<file path="config.mk">
export PLATFORM = ihp-sg13g2
export DESIGN_NAME = spi_frame_tx
export DESIGN_NICKNAME = d
export VERILOG_FILES = /design/src/rtl/fb_pkg.sv /design/src/rtl/sync_edge.sv /design/src/rtl/spi_frame_tx.sv
export SDC_FILE = /design/constraint.sdc
export NUM_CORES = 1
export LEC_CHECK = 0
export BUFFER_PORTS_ARGS = -buffer_cell sg13g2_buf_2
export CELL_PAD_IN_SITES_DETAIL_PLACEMENT = 1
export CELL_PAD_IN_SITES_GLOBAL_PLACEMENT = 1
export CORE_UTILIZATION = 48
export DETAILED_ROUTE_END_ITERATION = 10
export PLACE_DENSITY = 0.79
export SYNTH_ARGS = -nofsm -noshare
export SYNTH_HDL_FRONTEND = slang
export SYNTH_SLANG_ARGS = --single-unit
</file>
<file path="constraint.sdc">
create_clock -name clk -period 1.83 [get_ports clk]
set_clock_uncertainty 0.05 [all_clocks]
set_input_delay 0.366 -clock clk [delete_from_list [all_inputs] [get_ports clk]]
set_output_delay 0.366 -clock clk [all_outputs]
set_load 0.005 [all_outputs]
</file>
<file path="src/rtl/fb_pkg.sv">
// Shared definitions for the framebuffer SPI frame transmitter:
// FSM state encoding, frame geometry defaults and header construction.
package fb_pkg;

  typedef enum logic [1:0] {
    ST_IDLE  = 2'd0,
    ST_SEND  = 2'd1,
    ST_DRAIN = 2'd2
  } tx_state_e;

  // 320x240 pixels at 1 bpp, packed into 16-bit words.
  localparam int unsigned FRAME_WORDS_DEF = 4800;
  localparam int unsigned ADDR_WIDTH_DEF  = $clog2(FRAME_WORDS_DEF);
  localparam logic [15:0] HEADER_DEF      = 16'hA5A0;
  localparam logic [3:0]  LAST_BIT        = 4'd15;

  function automatic logic [15:0] frame_header(input logic [15:0] hdr, input logic sel);
    return {hdr[15:1], sel};
  endfunction

endpackage

</file>
<file path="src/rtl/sync_edge.sv">
// Two-flop synchronizer for an asynchronous SPI pin, plus a third flop
// holding the previous synchronized level so any transition can be flagged.
module sync_edge #(
  parameter logic RESET_VAL = 1'b0
) (
  input  logic clk,
  input  logic rst_n,
  input  logic async_i,
  output logic level_o,
  output logic edge_o
);

  logic meta_q;
  logic sync_q;
  logic prev_q;

  // synchronizer chain and previous-level register
  always_ff @(posedge clk or negedge rst_n) begin
    if (!rst_n) begin
      meta_q <= RESET_VAL;
      sync_q <= RESET_VAL;
      prev_q <= RESET_VAL;
    end else begin
      meta_q <= async_i;
      sync_q <= meta_q;
      prev_q <= sync_q;
    end
  end

  assign level_o = sync_q;
  assign edge_o  = sync_q ^ prev_q;

endmodule

</file>
<file path="src/rtl/spi_frame_tx.sv">
// Streams a header word followed by a complete framebuffer out over SPI
// (mode 0, slave side), prefetching each word from the framebuffer.
module spi_frame_tx
  import fb_pkg::*;
#(
  parameter int unsigned ADDR_WIDTH  = ADDR_WIDTH_DEF,
  parameter int unsigned FRAME_WORDS = FRAME_WORDS_DEF,
  parameter logic [15:0] HEADER      = HEADER_DEF
) (
  input  logic                  clk,
  input  logic                  rst_n,
  input  logic                  frame_ready,
  input  logic                  buf_sel,
  output logic                  frame_busy,
  output logic [ADDR_WIDTH-1:0] rd_addr,
  input  logic [15:0]           rd_data,
  input  logic                  spi_sck,
  input  logic                  spi_ncs,
  output logic                  spi_miso
);

  localparam int unsigned CNT_W = $clog2(FRAME_WORDS + 1);
  localparam logic [ADDR_WIDTH-1:0] LAST_ADDR = ADDR_WIDTH'(FRAME_WORDS - 1);
  localparam logic [CNT_W-1:0]      LAST_CNT  = CNT_W'(FRAME_WORDS);

  logic sck_lvl_s, sck_edge_s, ncs_lvl_s, ncs_edge_s;
  logic sck_fall_s, ncs_fall_s, ncs_rise_s, shift_en_s, word_end_s;

  tx_state_e             state_q, state_d;
  logic                  pending_q, pending_d;
  logic                  busy_q, busy_d;
  logic [ADDR_WIDTH-1:0] addr_q, addr_d;
  logic [15:0]           shift_q, shift_d;
  logic [15:0]           next_word_q, next_word_d;
  logic [3:0]            bit_cnt_q, bit_cnt_d;
  logic [CNT_W-1:0]      word_cnt_q, word_cnt_d;
  logic [1:0]            pf_q, pf_d;

  sync_edge #(.RESET_VAL(1'b0)) u_sck_sync (
    .clk     (clk),
    .rst_n   (rst_n),
    .async_i (spi_sck),
    .level_o (sck_lvl_s),
    .edge_o  (sck_edge_s)
  );

  sync_edge #(.RESET_VAL(1'b1)) u_ncs_sync (
    .clk     (clk),
    .rst_n   (rst_n),
    .async_i (spi_ncs),
    .level_o (ncs_lvl_s),
    .edge_o  (ncs_edge_s)
  );

  assign sck_fall_s = sck_edge_s & ~sck_lvl_s;
  assign ncs_fall_s = ncs_edge_s & ~ncs_lvl_s;
  assign ncs_rise_s = ncs_edge_s & ncs_lvl_s;
  assign shift_en_s = sck_fall_s & ~ncs_lvl_s;
  assign word_end_s = shift_en_s & (bit_cnt_q == LAST_BIT);

  // next-state logic for the transfer FSM, shifter and prefetch pipeline
  always_comb begin
    state_d    = state_q;
    pending_d  = pending_q | frame_ready;
    busy_d     = busy_q;
    addr_d     = addr_q;
    shift_d    = shift_q;
    bit_cnt_d  = bit_cnt_q;
    word_cnt_d = word_cnt_q;
    pf_d       = {pf_q[0], 1'b0};

    // rd_data is valid one clock after the address moves; take it one clock later still
    if (pf_q[1]) begin
      next_word_d = rd_data;
    end else begin
      next_word_d = next_word_q;
    end

    if (ncs_rise_s) begin
      state_d   = ST_IDLE;
      busy_d    = 1'b0;
      bit_cnt_d = 4'd0;
      shift_d   = 16'h0000;
    end else begin
      case (state_q)
        ST_IDLE: begin
          if (ncs_fall_s) begin
            bit_cnt_d = 4'd0;
            if (pending_q) begin
              pending_d  = frame_ready;
              shift_d    = frame_header(HEADER, buf_sel);
              addr_d     = {ADDR_WIDTH{1'b0}};
              pf_d[0]    = 1'b1;
              word_cnt_d = {CNT_W{1'b0}};
              busy_d     = 1'b1;
              state_d    = ST_SEND;
            end else begin
              shift_d = 16'h0000;
            end
          end else if (shift_en_s) begin
            shift_d   = {shift_q[14:0], 1'b0};
            bit_cnt_d = bit_cnt_q + 4'd1;
          end else begin
            shift_d = shift_q;
          end
        end

        ST_SEND: begin
          if (word_end_s) begin
            bit_cnt_d = 4'd0;
            if (word_cnt_q == LAST_CNT) begin
              shift_d = 16'h0000;
              busy_d  = 1'b0;
              state_d = ST_DRAIN;
            end else begin
              shift_d    = next_word_q;
              word_cnt_d = word_cnt_q + CNT_W'(1);
              pf_d[0]    = 1'b1;
              if (addr_q == LAST_ADDR) begin
                addr_d = addr_q;
              end else begin
                addr_d = addr_q + ADDR_WIDTH'(1);
              end
            end
          end else if (shift_en_s) begin
            shift_d   = {shift_q[14:0], 1'b0};
            bit_cnt_d = bit_cnt_q + 4'd1;
          end else begin
            shift_d = shift_q;
          end
        end

        ST_DRAIN: begin
          if (shift_en_s) begin
            shift_d   = 16'h0000;
            bit_cnt_d = bit_cnt_q + 4'd1;
          end else begin
            shift_d = shift_q;
          end
        end

        default: begin
          state_d = ST_IDLE;
          busy_d  = 1'b0;
          shift_d = 16'h0000;
        end
      endcase
    end
  end

  // state and datapath registers
  always_ff @(posedge clk or negedge rst_n) begin
    if (!rst_n) begin
      state_q     <= ST_IDLE;
      pending_q   <= 1'b0;
      busy_q      <= 1'b0;
      addr_q      <= {ADDR_WIDTH{1'b0}};
      shift_q     <= 16'h0000;
      next_word_q <= 16'h0000;
      bit_cnt_q   <= 4'd0;
      word_cnt_q  <= {CNT_W{1'b0}};
      pf_q        <= 2'b00;
    end else begin
      state_q     <= state_d;
      pending_q   <= pending_d;
      busy_q      <= busy_d;
      addr_q      <= addr_d;
      shift_q     <= shift_d;
      next_word_q <= next_word_d;
      bit_cnt_q   <= bit_cnt_d;
      word_cnt_q  <= word_cnt_d;
      pf_q        <= pf_d;
    end
  end

  assign frame_busy = busy_q;
  assign rd_addr    = addr_q;
  assign spi_miso   = shift_q[15] & ~ncs_lvl_s;

endmodule

</file>
==> results of run 1 <==
-- flip-flops by register name, indices dropped and copies added (netlist names) --
register / count
bit_cnt_q: 4
u_sck_sync.prev_q: 1
pf_q: 2
state_q: 2
rd_addr: 13
u_sck_sync.level_o: 1
pending_q: 1
u_sck_sync.meta_q: 1
next_word_q: 16
u_ncs_sync.prev_q: 1
u_ncs_sync.meta_q: 1
word_cnt_q: 13
shift_q: 16
u_ncs_sync.level_o: 1
-- per-layer routing --
layer / track usage (%) / up-vias
Metal1: - / 1584
Metal2: 21.0 / 1380
Metal3: 11.2 / 22
Metal4: 0 / 0
Metal5: 0 / -
-- power by group through the flow --
stage          Clock (mW)  Combinational [mW]  Sequential (mW)
2_1_floorplan           0               0.256             2.50
3_3_place_gp            0               0.363             2.53
3_5_place_dp            0               0.375             2.54
4_1_cts              1.13               0.379             2.52
5_1_grt              1.20               0.425             2.54
6_report             1.10               0.377             2.52
-- layout by cell type (no fill, tap or decap), types with 15 or more instances in the layout --
cell type and n:
nand2b_1 15, dfrbpq_1 73, buf_2 42, a21oi_1 18
nand2_1 31, mux2_1 18, a21o_1 19, buf_8 16
buf_1 43, o21ai_1 28, nand3_1 37, nor2_1 15
inv_1 35
-- worst max-delay path, cell delays in order (launching register included) --
cell and delay [ns]:
dfrbpq_1 0.25, nand4_1 0.28, nor4_1 0.42, and4_1 0.27, nand3_1 0.09, a21oi_1 0.09
-- metrics by stage --
stage                     cells  power, mW  utilization (%)  hold WS (ns)  area [um2]
after global routing        474       4.16             56.9        0.0366        7560
after detailed placement    449       2.92             53.6         0.136        7120
after CTS                   473       4.02             56.9        0.0560        7550
after floorplan             387       2.76                -         0.134        6660
after global placement      449       2.90             53.6         0.136        7120
final                       474       4.00             56.9        0.0712        7560
-- worst paths after layout --
check	slack [ns]	startpoint	to	cells after the start
min	0.07	spi_sck	u_sck_sync.meta_q	1
max in group asynchronous	1.03	rst_n	u_sck_sync.prev_q	3
min reg2reg	0.15	u_sck_sync.meta_q	u_sck_sync.level_o	0
min in group asynchronous	0.22	rst_n	word_cnt_q[2]	1
max	0.26	rd_addr[0]	rd_addr[12]	5
max reg2reg	0.26	rd_addr[0]	rd_addr[12]	5
-- logic make-up (layout without fill, tap and decap cells) --
kind of cell,after synthesis,count (layout),share of synthesized area (%)
xor+xnor,3,3,0.654
mux,18,18,4.91
flops,73,73,53.7
buf+inv,50,137,5.53
simple gates,164,164,22.9
compound gates,79,79,12.3
-- layout make-up --
cell class,instances,area (um2)
timing repair buffer,85,693
sequential,73,3580
fill,890,5720
inverter,28,152
clock inverter,7,38.1
clock buffer,17,392
multi-input combinational,264,2710
-- repair_timing --
item                                    in CTS  in global routing
setup buffers                                0                  1
endpoints found under the hold margin        0                  0
endpoints found under the setup margin       0                 18
==> flow_summary.yaml, run 1 <==
placed_design:
  gp_congestion: 0.493
  place_hpwl_mm: 9.53
  pre_cts_ws_ns: 0.0893
  io_buffers: 36
routing:
  vias: 2986
  wl_per_cell_um: 26.6
  postRouteWirelength_mm: 12.6
  dr.pass1.iters: 4
  metal4_length_um: 121
  metal2_length_mm: 7.18
  wl_metal3_mm: 5.32
  viasPerCell: 6.30
  drt_iter0_drc: 181
  drc_errors: 0
  topRoutingLayerUsed: "Metal4"
  antenna_left: 0
global_routing:
  overflow: 0
  grt_pass1_vias: 3241
  grt_antenna_before_repair: 0
  grtUsageTotal_pct: 7.74
  grt_pass1_wl_mm: 20.9
  grt_max_degree: 17
clocking:
  ctsHoldBuffers: 0
  cts_tree: "built"
  clock-sinks: 73
  cts-resized-gates: 0
  clock_latency_ns: 0.33
  cts-root-buf: "buf_4"
  cts_buffer_depth: 2
  htree_levels: 4
  clk_pin_slew_worst_paths_ns: 0.03
  cts_buffers: 17
power:
  p_sw_mw: 0.727
  combinationalPowerShare_pct: 9.4
  power_density_mw_per_mm2: 528
  internal_power_mw: 3.27
  swShare_pct: 18.2
  p_seq_share_pct: 63.0
  p_clk_share_pct: 27.6
  p_leak_nw: 347
  ir_drop_v: 0.00944
outcome:
  violations: "max-fanout violations"
  status: "complete, but fails checks"
setup_path:
  start_kind: "flop"
  path_class: "flop to flop"
  path_max_fanout: 6
  arrival_ns: 1.73
  required_ns: 1.98
  crit_path_end_kind: "flop"
yosys:
  netlist_top_cells_area: "dfrbpq_1 (54%), nand3_1 (5.0%), mux2_1 (4.9%)"
  ys_warn_count: 1
  synthFlopType: "dfrbpq_1"
  synth_top_area_share_pct: 53.7
  syn-num-nets: 409
  syn_area_mm2: 0.00666
  synth_cells: 387
  synth_top_area_cell: "dfrbpq_1"
  ys_seq_area_share_pct: 53.7
  synth_seq_cells: 73
  avgSynthCellArea_um2: 17.2
  post-synth-top-count-cell: "dfrbpq_1"
  ys_types: 29
  synth_common_cells: "dfrbpq_1 (73), nand3_1 (37), nand2_1 (31)"
floorplan:
  die_y_um: 153
  coreArea_mm2: 0.0133
  nWellTaps: 0
  rows: 30
  start_util_pct: 50.1
  design.portCount: 37
  die_x_um: 153
  die_area_mm2: 0.0233
final_layout:
  drive_gt1_share_pct: 12.4
  diodes: 0
  synthToLayoutAreaGrowth_pct: 13.6
  final_nets: 491
sta:
  timing.final.crit_share_pct: 86.0
  maxSlewViolCount: 0
  fin_setup_tns_ns: 0
  worst_pin_slew_ns: 0.428
  rsz0062_at_grt: "no"
  final.setup.worst_slack_ns: 0.256
  slew_headroom_pct: 82.9
  finalCriticalPeriod_ns: 1.57
  max_freq_ghz: 0.635
  finalHoldViolations: 0
  drv_fanout: 1
  setup_viol: 0
job:
  max_cap_violations: 0
min_path:
  hold_class: "primary input to flop"
Power figures use the tool's default switching activity.
==> run 2, diff against run 1 <==
--- a/config.mk
+++ b/config.mk
@@ -5,12 +5,13 @@
 export SDC_FILE = /design/constraint.sdc
 export NUM_CORES = 1
 export LEC_CHECK = 0
+export ABC_CLOCK_PERIOD_IN_PS = 1960
 export BUFFER_PORTS_ARGS = -buffer_cell sg13g2_buf_2
 export CELL_PAD_IN_SITES_DETAIL_PLACEMENT = 1
 export CELL_PAD_IN_SITES_GLOBAL_PLACEMENT = 1
-export CORE_UTILIZATION = 48
+export CORE_UTILIZATION = 51
 export DETAILED_ROUTE_END_ITERATION = 10
-export PLACE_DENSITY = 0.79
+export PLACE_DENSITY = 0.84
 export SYNTH_ARGS = -nofsm -noshare
 export SYNTH_HDL_FRONTEND = slang
 export SYNTH_SLANG_ARGS = --single-unit
==> constraint.sdc (replaced) <==
create_clock -name clk -period 1.96 [get_ports clk]
set_clock_uncertainty 0.05 [all_clocks]
set_input_delay 0.392 -clock clk [delete_from_list [all_inputs] [get_ports clk]]
set_output_delay 0.392 -clock clk [all_outputs]
set_load 0.005 [all_outputs]
==> flow_summary.yaml, run 2 (same netlist as run 1, synthesis figures left out) <==
placed_design:
  pre_cts_ws_ns: 0.228
  io_buffers: 36
  place_area_mm2: 0.00709
  place_hpwl_mm: 9.25
  gp_congestion: 0.484
sta:
  slew_headroom_pct: 80.1
  rsz0062_at_grt: "no"
  finalCriticalPeriod_ns: 1.70
  drv_fanout: 1
  fin_setup_tns_ns: 0
  timing.final.crit_share_pct: 86.9
  maxSlewViolCount: 0
  setup_viol: 0
  finalHoldViolations: 0
  max_freq_ghz: 0.587
  final.setup.worst_slack_ns: 0.258
  worst_pin_slew_ns: 0.498
final_layout:
  largestRegisters: "next_word_q: 16 flops, shift_q: 16 flops"
  design_area_mm2: 0.00752
  final_cell_mix: "dfrbpq_1 (73), buf_2 (40), buf_1 (39), nand3_1 (37), inv_1 (35)"
  final_nets: 485
  nFillCells: 828
  synthToLayoutAreaGrowth_pct: 12.9
  drive_gt1_share_pct: 12.2
  final_common_cell: "dfrbpq_1"
  diodes: 0
global_routing:
  use_metal4_pct: 0
  grt_pass1_wl_mm: 20.1
  grt_pass1_vias: 3201
  metal2_usage_pct: 20.6
  grt_antenna_before_repair: 0
  top_usage_layer: "Metal2"
  grtUsagemetal3_pct: 12.0
  overflow: 0
  grtUsageTotal_pct: 7.91
  grt_max_degree: 17
setup_path:
  reg2reg_slack_ns: 0.26
  path_cells: "inv_1 > or4_1 > a221oi_1 > buf_2 > buf_1 > and4_1 > a21o_1"
  start_kind: "flop"
  crit_path_end_kind: "flop"
  arrival_ns: 1.87
  required_ns: 2.13
  critical-path-max-stage-delay_ns: 0.38
  crit_path_top_delay_cell: "a221oi_1"
  path_class: "flop to flop"
  path_max_fanout: 8
  ff2ff_path_depth: 7
min_path:
  hold_class: "primary input to flop"
  whs_path_depth: 1
clocking:
  clk_pin_slew_worst_paths_ns: 0.03
  cts-root-buf: "buf_4"
  clock_latency_ns: 0.34
  htree_levels: 4
  cts_buffer_depth: 2
  clock-sinks: 73
  cts-resized-gates: 0
  cts_tree: "built"
  postCtsSetupBuffers: 0
  cts_buffers: 17
  ctsHoldBuffers: 0
floorplan:
  start_util_pct: 53.4
  die_y_um: 149
  design.portCount: 37
  nWellTaps: 0
  die_area_mm2: 0.0223
  coreArea_mm2: 0.0125
  rows: 29
  die_x_um: 149
routing:
  postRouteWirelength_mm: 12.2
  viasPerCell: 6.38
  dr.pass1.iters: 4
  vias: 2985
  drt_iter0_drc: 146
  antenna_left: 0
  drc_errors: 0
  wl_per_cell_um: 26.0
job:
  max_cap_violations: 0
power:
  power_density_mw_per_mm2: 496
  p_leak_nw: 301
  ir_drop_v: 0.00414
outcome:
  violations: "max-fanout violations"
  status: "complete, but fails checks"
## run 2: cell count changes in the layout (fill, tap and decap cells not counted)
| cell | before | now |
|---|---|---|
| buf_1 | 43 | 39 |
| buf_2 | 42 | 40 |
## run 2: area by class of cell
| type | count | area, um2 | share of cell area [%] |
|---|---|---|---|
| Inverter | 28 | 152 | 2.03 |
| Clock inverter | 7 | 38.1 | 0.507 |
| Timing Repair Buffer | 79 | 646 | 8.59 |
| Multi-Input combinational cell | 264 | 2710 | 36.1 |
| Sequential cell | 73 | 3580 | 47.6 |
| Clock buffer | 17 | 392 | 5.21 |
## run 2: stage by stage
stage	power (mW)	util, %	hold slack, ns	cells
after detailed placement	2.72	56.8	0.136	444
after CTS	3.75	60.3	0.0873	468
after floorplan	2.57	-	0.134	387
after global routing	3.87	60.3	0.0663	468
final	3.73	60.3	0.0952	468
after global placement	2.70	56.8	0.136	444
## run 2: per-layer routing
layer | part of all wire [%] | wire, um
Metal4 | 0.95 | 116
Metal3 | 42 | 5140
Metal2 | 57 | 6930
Metal5 | 0 | 0
## run 2: final timing paths
path                             from           endpoint
max in group asynchronous       rst_n       bit_cnt_q[1]
setup / recovery           state_q[0]     word_cnt_q[11]
hold reg to reg               pf_q[0]            pf_q[1]
min in group asynchronous       rst_n         rd_addr[4]
setup reg to reg           state_q[0]     word_cnt_q[11]
hold / removal                spi_sck  u_sck_sync.meta_q
## run 2: critical path, delay by kind of cell, from the launching register on
| family | cells | cell delay [ns] |
|---|---|---|
| buffers and inverters | 3 | 0.45 |
| and+or+nand+nor | 2 | 0.39 |
| DFF | 1 | 0.24 |
| AOI/OAI and AO/OA | 2 | 0.45 |
## run 2: power breakdown
group	internal [mW]	switching [mW]	total (mW)
clock network	0.625	0.398	1.02
logic	0.165	0.187	0.353
registers	2.26	0.0925	2.35
total	3.05	0.678	3.73
==> run 3, diff against run 2 <==
--- a/config.mk
+++ b/config.mk
@@ -5,13 +5,14 @@
 export SDC_FILE = /design/constraint.sdc
 export NUM_CORES = 1
 export LEC_CHECK = 0
+export ABC_AREA = 1
 export ABC_CLOCK_PERIOD_IN_PS = 1960
 export BUFFER_PORTS_ARGS = -buffer_cell sg13g2_buf_2
 export CELL_PAD_IN_SITES_DETAIL_PLACEMENT = 1
 export CELL_PAD_IN_SITES_GLOBAL_PLACEMENT = 1
-export CORE_UTILIZATION = 51
+export CORE_UTILIZATION = 50
 export DETAILED_ROUTE_END_ITERATION = 10
-export PLACE_DENSITY = 0.84
+export PLACE_DENSITY = 0.83
 export SYNTH_ARGS = -nofsm -noshare
 export SYNTH_HDL_FRONTEND = slang
 export SYNTH_SLANG_ARGS = --single-unit
==> flow_summary.yaml, run 3 <==
sta:
  rsz0062_at_grt: "no"
  worst_pin_slew_ns: 0.316
  fin_setup_tns_ns: 0
  timing.final.crit_share_pct: 87.5
  drv_fanout: 1
  slew_headroom_pct: 87.4
  finalCriticalPeriod_ns: 1.72
  finalHoldViolations: 0
  setup_viol: 0
  max_freq_ghz: 0.583
  maxSlewViolCount: 0
final_layout:
  diodes: 0
  final_cells: 493
  final_common_cell: "nand2_1"
  largestRegisters: "next_word_q: 16 flops, shift_q: 16 flops"
  drive_gt1_share_pct: 12.6
  synthToLayoutAreaGrowth_pct: 13.4
  design_area_mm2: 0.00739
  final_nets: 510
  final_cell_mix: "nand2_1 (88), dfrbpq_1 (73), inv_1 (50), a21oi_1 (47)"
clocking:
  htree_levels: 4
  clock-sinks: 73
  cts_tree: "built"
  cts_buffer_depth: 2
  cts-resized-gates: 0
  clock_latency_ns: 0.33
  cts-root-buf: "buf_4"
  postCtsSetupBuffers: 0
  cts_buffers: 17
  ctsHoldBuffers: 0
  clk_pin_slew_worst_paths_ns: 0.03
floorplan:
  start_util_pct: 52.3
  die_y_um: 149
  die_area_mm2: 0.0223
  rows: 29
  die_x_um: 149
  nWellTaps: 0
  coreArea_mm2: 0.0125
  design.portCount: 37
routing:
  drt_iter0_drc: 159
  viasPerCell: 6.20
  dr.pass1.iters: 4
  postRouteWirelength_mm: 12.8
  vias: 3059
  wl_per_cell_um: 26.0
  antenna_left: 0
  drc_errors: 0
placed_design:
  io_buffers: 36
  place_area_mm2: 0.00696
  place_hpwl_mm: 9.79
  placedCellCount: 469
  gp_congestion: 0.493
power:
  p_leak_nw: 300
  power_mw: 4.56
  internal_power_mw: 3.49
  ir_drop_v: 0.00580
  power_density_mw_per_mm2: 617
  p_sw_mw: 1.07
  swShare_pct: 23.4
  p_clk_share_pct: 22.7
  p_seq_share_pct: 58.7
  combinationalPowerShare_pct: 18.5
setup_path:
  crit_path_end_kind: "flop"
  start_kind: "flop"
  required_ns: 2.12
  arrival_ns: 1.88
  path_class: "flop to flop"
  path_max_fanout: 8
yosys:
  post-synth-top-count-cell: "nand2_1"
  synthFlopType: "dfrbpq_1"
  synth_top_area_share_pct: 54.9
  ys_types: 23
  avgSynthCellArea_um2: 15.9
  ys_warn_count: 1
  syn-num-nets: 432
  syn_area_mm2: 0.00652
  synth_cells: 410
  netlist_top_cells_area: "dfrbpq_1 (55%), nand2_1 (9.8%), a21oi_1 (6.5%)"
  synth_top_area_cell: "dfrbpq_1"
  synth_common_cells: "nand2_1 (88), dfrbpq_1 (73), a21oi_1 (47)"
  synth_seq_cells: 73
  ys_seq_area_share_pct: 54.9
outcome:
  violations: "max-fanout violations"
  status: "complete, but fails checks"
global_routing:
  overflow: 0
  grt_pass1_vias: 3225
  top_usage_layer: "Metal2"
  grtUsageTotal_pct: 8.50
  grt_max_degree: 17
  grt_antenna_before_repair: 0
  grtUsagemetal3_pct: 12.3
  grt_pass1_wl_mm: 21.0
  metal2_usage_pct: 23.0
  use_metal4_pct: 0
min_path:
  hold_class: "primary input to flop"
job:
  max_cap_violations: 0
-- run 3: cell count changes in the layout (fill, tap and decap cells not counted), moves of 8 or more --
cell	previous run	this run
a21o_1	19	1
a21oi_1	18	47
a22oi_1	12	2
and2_1	11	1
inv_1	35	50
nand2_1	31	88
nand2b_1	15	2
nand3_1	37	19
nor2_1	15	36
nor2b_1	3	13
nor4_1	8	0
-- run 3: logic make-up after synthesis --
logic type	share of synthesized area (%)
compound gates	10.3
buf+inv	5.93
flops	54.9
mux	6.12
simple gates	22.8
-- run 3: power groups by stage --
stage | clock, mW | sequential (mW) | combinational [mW]
floorplan | 0 | 2.62 | 0.622
global placement | 0 | 2.69 | 0.806
detailed placement | 0 | 2.70 | 0.837
CTS | 1.06 | 2.68 | 0.848
global route | 1.12 | 2.72 | 0.944
finish | 1.04 | 2.68 | 0.844
-- run 3: worst paths after layout --
| kind | startpoint | to | slack, ns | cells past startpoint |
|---|---|---|---|---|
| worst min register to register | pf_q[0] | pf_q[1] | 0.14 | 0 |
| worst max register to register | state_q[1] | shift_q[8] | 0.24 | 13 |
| worst max-delay path | state_q[1] | shift_q[8] | 0.24 | 13 |
| worst min-delay path | spi_sck | u_sck_sync.meta_q | 0.10 | 1 |
| min in group asynchronous | rst_n | rd_addr[10] | 0.25 | 1 |
| max in group asynchronous | rst_n | next_word_q[14] | 1.04 | 3 |
-- run 3: area by class of cell --
cell class	instances	area [um2]
clock inverters	7	38.1
inverters	45	249
multi-input cells	280	2550
repair buffers	71	581
flip-flops and latches	73	3580
clock buffers	17	392
fillers	863	5080
-- run 3: routing by layer --
| metal | vias to the layer above | wire length, um |
|---|---|---|
| Metal1 | 1562 | - |
| Metal2 | 1429 | 7320 |
| Metal3 | 68 | 5140 |
| Metal4 | 0 | 380 |
| Metal5 | - | 0 |
-- run 3: critical path, cell delays in order, from the launching register on --
cell	delay, ns
dfrbpq_1	0.20
inv_1	0.06
nand2_1	0.12
inv_2	0.12
nand2_2	0.07
nand3_1	0.13
nor2_2	0.16
inv_2	0.10
nor2_2	0.16
buf_1	0.21
nand2_1	0.09
nand2_1	0.04
nand2_1	0.05
nand2_1	0.04
-- run 3: metrics by stage --
step / utilization (%) / hold slack, ns / setup slack, ns
final: 59.3 / 0.104 / 0.245
after floorplan: - / 0.134 / 0.557
after CTS: 59.3 / 0.0860 / 0.242
after global routing: 59.3 / 0.0675 / 0.0324
after global placement: 55.8 / 0.134 / 0.344
after detailed placement: 55.8 / 0.135 / 0.249
